**src/rtl/arb_pkg.sv**
```systemverilog
// Shared types for the packet-aware FIFO push arbiter.
package arb_pkg;

    typedef enum logic {
        ARB_IDLE,
        ARB_OWNED
    } arb_state_e;

    localparam int ArbMaxRequesters = 8;

endpackage

```
**src/rtl/fifo_push_arbiter_rr_pick.sv**
```systemverilog
// Round-robin picker: first requester after index `last_i`, wrapping modulo N.
module rr_pick
    import arb_pkg::*;
#(
    parameter int N  = 4,
    parameter int IW = $clog2(N)
) (
    input  logic [N-1:0]  req_i,
    input  logic [IW-1:0] last_i,
    output logic          found_o,
    output logic [IW-1:0] idx_o
);

    logic [IW:0] pos;

    // Scan from the farthest candidate back to the nearest so the nearest wins.
    always_comb begin
        found_o = 1'b0;
        idx_o   = '0;
        pos     = '0;
        for (int k = N; k >= 1; k--) begin
            pos = {1'b0, last_i} + (IW+1)'(k);
            if (pos >= (IW+1)'(N)) begin
                pos = pos - (IW+1)'(N);
            end
            if (req_i[pos[IW-1:0]]) begin
                found_o = 1'b1;
                idx_o   = pos[IW-1:0];
            end
        end
    end

endmodule

```
**src/rtl/fifo_push_arbiter.sv**
```systemverilog
// Round-robin arbiter sharing one FIFO push port; a winner keeps the port
// until its packet ends or its burst limit is reached.
module fifo_push_arbiter
    import arb_pkg::*;
#(
    parameter int Requesters = 4,
    parameter int MaxBurst   = 16
) (
    input  logic                          clock,
    input  logic                          reset,
    input  logic [Requesters-1:0]         rValid,
    input  logic [8*Requesters-1:0]       rByte,
    input  logic [Requesters-1:0]         rLast,
    output logic [Requesters-1:0]         rAck,
    output logic [7:0]                    fByte,
    output logic                          fPush,
    input  logic                          fFull,
    output logic [$clog2(Requesters)-1:0] hOwner,
    output logic                          hBusy,
    output logic                          hAbort
);

    localparam int IW = $clog2(Requesters);
    localparam int CW = $clog2(MaxBurst + 1);

    arb_state_e    state_q;
    logic [IW-1:0] owner_q;
    logic [IW-1:0] last_q;
    logic [CW-1:0] count_q;
    logic [CW-1:0] count_d;
    logic          abort_q;

    logic          pick_found;
    logic [IW-1:0] pick_idx;
    logic [IW-1:0] sel_idx;
    logic          sel_ok;
    logic          sel_last;
    logic          push;
    logic [7:0]    byte_arr [Requesters];

    rr_pick #(
        .N  (Requesters),
        .IW (IW)
    ) u_pick (
        .req_i   (rValid),
        .last_i  (last_q),
        .found_o (pick_found),
        .idx_o   (pick_idx)
    );

    generate
        for (genvar gi = 0; gi < Requesters; gi++) begin : g_req
            assign byte_arr[gi] = rByte[8*gi +: 8];
            assign rAck[gi]     = push && (sel_idx == IW'(gi));
        end
    endgenerate

    // While owned, only the owner may push, even if it is idle this cycle.
    always_comb begin
        if (state_q == ARB_OWNED) begin
            sel_idx = owner_q;
            sel_ok  = rValid[owner_q];
        end else begin
            sel_idx = pick_idx;
            sel_ok  = pick_found;
        end
        sel_last = rLast[sel_idx];
        push     = reset && sel_ok && !fFull;
        fByte    = push ? byte_arr[sel_idx] : 8'h00;
        count_d  = count_q + CW'(1);
    end

    assign fPush  = push;
    assign hOwner = owner_q;
    assign hBusy  = (state_q == ARB_OWNED);
    assign hAbort = abort_q;

    always_ff @(posedge clock) begin
        if (!reset) begin
            state_q <= ARB_IDLE;
            owner_q <= '0;
            last_q  <= IW'(Requesters - 1);
            count_q <= '0;
            abort_q <= 1'b0;
        end else begin
            abort_q <= 1'b0;
            if (push) begin
                last_q <= sel_idx;
                if (state_q == ARB_IDLE) begin
                    count_q <= CW'(1);
                    if (!sel_last) begin
                        if (MaxBurst == 1) begin
                            abort_q <= 1'b1;
                        end else begin
                            state_q <= ARB_OWNED;
                            owner_q <= sel_idx;
                        end
                    end
                end else begin
                    count_q <= count_d;
                    // A byte marked last ends the packet cleanly even on the limit.
                    if (sel_last || count_d == CW'(MaxBurst)) begin
                        state_q <= ARB_IDLE;
                        abort_q <= !sel_last;
                    end
                end
            end
        end
    end

endmodule

```
**config.mk**
```make
export PLATFORM = ihp-sg13g2
export DESIGN_NAME = fifo_push_arbiter
export DESIGN_NICKNAME = d
export VERILOG_FILES = /design/src/rtl/arb_pkg.sv /design/src/rtl/fifo_push_arbiter_rr_pick.sv /design/src/rtl/fifo_push_arbiter.sv
export SDC_FILE = /design/constraint.sdc
export NUM_CORES = 1
export LEC_CHECK = 0
export BUFFER_PORTS_ARGS = -buffer_cell sg13g2_buf_1
export CAP_MARGIN = 20
export CORE_MARGIN = 24
export CORE_UTILIZATION = 44
export CTS_CLUSTER_DIAMETER = 50
export DETAILED_ROUTE_END_ITERATION = 7
export PLACE_DENSITY = 0.82
export SLEW_MARGIN = 15
export SYNTH_ARGS = -nofsm -noshare
export SYNTH_HDL_FRONTEND = slang
export SYNTH_SLANG_ARGS = --single-unit
```
**constraint.sdc**
```tcl
create_clock -name clock -period 1.5 [get_ports clock]
set_clock_uncertainty 0.05 [all_clocks]
set_input_delay 0.15 -clock clock [delete_from_list [all_inputs] [get_ports clock]]
set_output_delay 0.15 -clock clock [all_outputs]
set_load 0.01 [all_outputs]
```
==> results of run 1 <==
[layer usage]
metal / track usage, % / routed length, microns / up-vias
Metal1: - / - / 710
Metal2: 12.7 / 2500 / 562
Metal3: 10.1 / 2870 / 42
Metal4: 0.273 / 304 / 4
Metal5: 0 / 16 / -
[synth_stat cells (all sizes together) (2+ instances only)]
library cell | count | area [sq um]
buf | 5 | 49.0
nand2b | 6 | 54.4
nand3b | 3 | 38.1
dfrbpq | 11 | 539
a22oi | 2 | 21.7
nor3 | 3 | 27.2
nor2 | 11 | 79.8
a21oi | 12 | 114
nand2 | 12 | 87.1
a21o | 6 | 76.2
or2 | 3 | 29.0
inv | 10 | 54.4
nor4 | 3 | 32.7
nor2b | 4 | 36.3
mux4 | 9 | 343
o21ai | 13 | 118
mux2 | 3 | 56.2
a221oi | 4 | 58.1
nand3 | 3 | 27.2
and2 | 15 | 136
[registers in the layout, indices dropped and copies added, names as in the netlist]
name / cells
hOwner: 2
last_q: 2
hBusy: 1
hAbort: 1
count_q: 5
[worst paths after layout]
path | start | to | slack [ns] | cells after the start
min | rLast[3] | hAbort | 0.20 | 4
max | last_q[1] | fByte[5] | -0.03 | 9
max reg2reg | last_q[1] | hOwner[1] | -0.01 | 9
min reg2reg | count_q[4] | count_q[4] | 0.27 | 2
[critical path: cells and delay by family, from the launching register on]
| kind | cells | cell delay [ns] |
|---|---|---|
| AO/OA/AOI/OAI | 2 | 0.18 |
| buffers and inverters | 3 | 0.25 |
| flip-flops | 1 | 0.23 |
| multiplexers | 1 | 0.19 |
| AND/OR/NAND/NOR | 3 | 0.30 |
[through the flow]
stage	instances	TNS, ns
5_1_grt	239	-1.17
4_1_cts	230	-0.0808
3_5_place_dp	223	0
2_1_floorplan	151	0
6_report	239	-0.108
3_3_place_gp	223	0
[layout make-up]
| class | instances | area, sq um |
|---|---|---|
| Tie cell | 11 | 79.8 |
| Clock buffer | 3 | 27.2 |
| Sequential cell | 11 | 546 |
| Clock inverter | 1 | 5.44 |
| Timing Repair Buffer | 89 | 709 |
| Fill cell | 226 | 1480 |
| Multi-Input combinational cell | 114 | 1410 |
| Inverter | 10 | 54.4 |
[power groups by stage]
stage / sequential [mW] / clock [mW] / combinational [mW]
3_3_place_gp: 0.421 / 0 / 0.285
6_report: 0.416 / 0.108 / 0.331
5_1_grt: 0.416 / 0.123 / 0.360
2_1_floorplan: 0.420 / 0 / 0.198
4_1_cts: 0.415 / 0.113 / 0.310
3_5_place_dp: 0.421 / 0 / 0.289
[repair_timing]
item	4_1_cts	5_1_grt
endpoints found under the setup margin	13	15
pin swaps	6	12
gates resized for setup	18	14
setup buffers	3	9
[cells by family (layout without fill, tap and decap cells)]
family | count (synthesis) | in the layout | share of synthesized area, %
other cells | 1 | 11 | 0.361
simple gates | 64 | 64 | 27.9
buf+inv | 15 | 103 | 5.14
mux | 12 | 12 | 19.8
compound gates | 37 | 37 | 19.3
xor+xnor | 1 | 1 | 0.721
flops | 11 | 11 | 26.8
==> results.tsv, run 1 <==
metric	value	unit
PD cells	302	mW/mm^2
clock network latency to the later pin of the worst-skew pair	0.17	ns
post-synthesis sequential area ratio	26.8	%
port buffer count	59	
post-synth design cell area	0.00201	sq mm
max_slew headroom	88.9	%
initial core utilization	46.6	%
failing checks	setup timing	
share of post-route cells with drive strength above 1	16.3	%
crit path kind	reg2out	
cell count after synthesis	141	
CP cell instances	and2_2 -> buf_1 -> a21oi_2 -> a21oi_2 -> nand2_2 -> buf_8 -> mux4_1 -> and2_1 -> buf_2	
worst slack, placed	0.0229	ns
Final Util	65.7	%
Final setup viols	9	
Sw Ratio	26.2	%
CP dominant cell by count	a21oi_2	
placer's final routability congestion estimate	0.605	
DP HPWL	4810	microns
hold bufs inserted after CTS	0	
sw power	0.224	mW
synthesis-to-layout area growth	40.9	%
HP Class	in2reg	
core area	0.00432	sq mm
Maximum Capacitance Violations	0	
# IOs	60	
largest net degree at the start of global routing	9	
most frequent cells in the layout	70 x buf_1, 20 x buf_2, 14 x and2_1, 13 x o21ai_1	
clock share of power	12.7	%
fmax	654	MHz
row cnt	17	
root buf cell	buf_2	
slowest cell on the critical path	dfrbpq_2	
max incr delay on CP	0.23	ns
worst slew pin tran	0.277	ns
min Tclk post-route	1.53	ns
clk sinks	11	
final period utilization	102	%
Startpoint Class	flip-flop	
RSZ-0062 raised after global routing	yes	
Power, Total	0.855	mW
max-fanout violation count	0	
Taps Inserted	0	
vias in the first global route	1349	
internal power	0.631	mW
Final Hold Viols	0	
Yosys cell types	28	
Sequential Power Share	48.6	%
YS warnings	1	
Die Wd	116	microns
leak pwr	108	nW
initial antenna violation count	0	
global-route wire length before repair	8690	microns
CP required	1.30	ns
CP endpoint kind	output pin	
Iter 0 DRT Violations	94	
global route overflow	0	
Worst Path Arrival	1.33	ns
htree depth	1	
Post-DP Area	0.00261	sq mm
clock slew at reported path FFs	0.07	ns
CTS tree	built	
most common cell after layout, fill and taps aside	buf_1	
CP Max Fanout	6	
combinational share of power	38.7	%
antenna cells	0	
antenna-violating nets left	0	
post-route DRC violation count	0	
Avg WL per Cell	23.8	microns
Slew Viols, Final	0	
total wire length	5700	microns
# nets final	283	
DIE AREA	0.0134	sq mm
Final Cell Area	0.00284	sq mm
Bufs on Longest Clock Path	2	
synthesized flop and latch total	11	
ys flop type	dfrbpq_1	
Mapped Avg Cell Area	14.3	sq um
via count	1318	
status	complete, but fails checks	
total track usage	5.70	%
Inserted Clock Buffers	3	
final worst slack	-0.0282	ns
vias per cell	5.51	
chip height	116	microns
Min Hold Slack	0.205	ns
Pre-antenna DRT Iters	4	
Peak supply drop	2.56	mV
(Power assumes the default switching activity.)
==> inputs of run 2 (changes only) <==
ABC_AREA = 1   (was not set)
CORE_UTILIZATION = 43   (was 44)
==> run 2 against run 1 <==
The run still ends with setup timing unresolved. Wire length increased by 1.7%. Worst setup slack worse by 0.29 ns. Die area down 2.0%. Synthesized cell count rose by 14%. Largest power group is now combinational cells. Utilization increased by 6.8 points. Largest cell class unchanged. Sequential power is 3% higher. Critical path type unchanged. Fmax shrank 16%. Clock power is 4% lower.
==> results.tsv, run 2 <==
metric	value	unit
status	complete, but fails checks	
failing checks	setup timing	
largest family of logic cells by synthesized area	simple AND/OR/NAND/NOR gates	
Maximum Capacitance Violations	0	
initial antenna violation count	0	
Iter 0 DRT Violations	73	
vias per cell	5.10	
port buffer count	59	
Yosys cell types	24	
synthesized flop and latch total	11	
htree depth	1	
global-route wire length before repair	8390	microns
Power, Total	1.16	mW
largest register by flop count	count_q	
area leader, netlist	dfrbpq_1	
Largest register FFs	5	
clock network latency to the later pin of the worst-skew pair	0.17	ns
YS warnings	1	
fmax	550	MHz
DIE AREA	0.0131	sq mm
Slew Viols, Final	0	
WL Metal4	152	microns
most common cell in the netlist	nand2_1	
Final Hold Viols	0	
Pre-antenna DRT Iters	4	
complex-gate fraction of the synthesized area	21.0	%
Worst Path Arrival	1.62	ns
Die Wd	114	microns
row cnt	16	
simple-gate portion of the synthesized area	39.9	%
Mapped Avg Cell Area	11.8	sq um
post-synth design cell area	0.00190	sq mm
placer's final routability congestion estimate	0.510	
Startpoint Class	flip-flop	
max-fanout violation count	0	
Final setup viols	15	
root buf cell	buf_2	
post-synthesis sequential area ratio	28.4	%
ys flop type	dfrbpq_1	
hold bufs inserted after CTS	0	
most frequent cells in the layout	78 x buf_1, 21 x buf_2, 20 x nand2_2, 18 x nand2_1, 17 x a21oi_1	
Bufs on Longest Clock Path	2	
Inserted Clock Buffers	3	
synthesis-to-layout area growth	53.0	%
Taps Inserted	0	
initial core utilization	47.4	%
CP required	1.30	ns
via count	1403	
DP HPWL	4780	microns
HP Class	in2reg	
CTS tree	built	
Peak supply drop	6.71	mV
post-route DRC violation count	0	
min Tclk post-route	1.82	ns
cell count after synthesis	161	
total wire length	5790	microns
largest net degree at the start of global routing	9	
r2r setup slk	-0.12	ns
total track usage	5.83	%
Min Hold Slack	0.128	ns
post-synthesis mux area share	0	%
max_slew headroom	91.1	%
worst slack, placed	-0.0868	ns
# IOs	60	
Metal2 Wirelength	3530	microns
PD cells	398	mW/mm^2
final worst slack	-0.318	ns
WL Metal3	2110	microns
ranking of synthesized cells by area	dfrbpq_1 28%, nand2_1 9.9%, a21oi_1 9.1%	
post-synthesis xor/xnor area fraction	1.53	%
antenna cells	0	
final period utilization	121	%
Avg WL per Cell	21.1	microns
leak pwr	86.4	nW
clk sinks	11	
crit path kind	reg2out	
CP Max Fanout	8	
global route overflow	0	
Synth top cells by count	26 x nand2_1, 19 x a21oi_1, 17 x inv_1	
most common cell after layout, fill and taps aside	buf_1	
antenna-violating nets left	0	
vias in the first global route	1352	
CP endpoint kind	output pin	
RSZ-0062 raised after global routing	yes	
share of post-route cells with drive strength above 1	28.4	%
core area	0.00401	sq mm
top cell type's share of synthesized area	28.4	%
clock slew at reported path FFs	0.06	ns
chip height	114	microns
# nets final	319	
worst slew pin tran	0.223	ns
## run 2: changes by cell type after synthesis, sizes merged, moves of 9 or more
cell | before | now
nand2 | 12 | 38
and2 | 15 | 0
a22oi | 2 | 14
nor2 | 11 | 22
inv | 10 | 20
a21oi | 12 | 21
mux4 | 9 | 0
## run 2: cells by family after synthesis
family          after synthesis
flops                        11
other cells                   1
buf+inv                      22
xor+xnor                      2
compound gates               40
simple gates                 85
## run 2: per-stage QoR
step	instance area, sq um	utilization (%)	setup TNS (ns)	cells
3_5_place_dp	2630	65.7	-0.602	264
3_3_place_gp	2630	65.7	-0.0373	264
6_report	2900	72.5	-2.87	275
2_1_floorplan	1970	-	0	171
4_1_cts	2710	67.5	-1.97	269
5_1_grt	2900	72.5	-4.68	275
## run 2: final timing paths
kind,depth (start not counted),end,start
worst max-delay path,14,fByte[5],last_q[0]
worst min-delay path,2,hBusy,reset
worst max register to register,18,hBusy,last_q[0]
worst min register to register,2,count_q[1],count_q[1]
## run 2: repair_timing
item                       4_1_cts  5_1_grt
resized for setup               15       37
setup buffers                    2        8
setup endpoints to repair       15       19
pin swaps                       12       20
## run 2: per-layer routing
metal | GRT usage (%) | share of wire, % | up-vias
Metal5 | 0 | 0 | -
Metal4 | 0 | 2.6 | 0
Metal3 | 7.94 | 36 | 35
Metal2 | 16.4 | 61 | 600
Metal1 | - | - | 768
## run 2: layout make-up
type / instances / area [sq um]
multi-input combinational: 127 / 1250
fill: 206 / 1100
timing repair buffer: 102 / 862
sequential: 11 / 544
inverter: 20 / 134
tie: 11 / 79.8
clock buffer: 3 / 27.2
clock inverter: 1 / 5.44
## run 2: worst max-delay path: stages, from the launching register on
cell	delay, ns
dfrbpq_2	0.21
buf_8	0.09
xor2_1	0.13
nand2_1	0.09
nand2_2	0.05
nand2_2	0.06
nand2_2	0.04
nand2_2	0.04
nand3_1	0.06
nand2_2	0.10
buf_1	0.10
nor2_2	0.16
a22oi_1	0.13
a21oi_1	0.10
buf_2	0.10
## run 2: report_power, final
part	internal (mW)	switching, mW	total [mW]
sequential	0.415	0.0139	0.429
clock	0.0420	0.0619	0.104
combinational	0.284	0.339	0.623
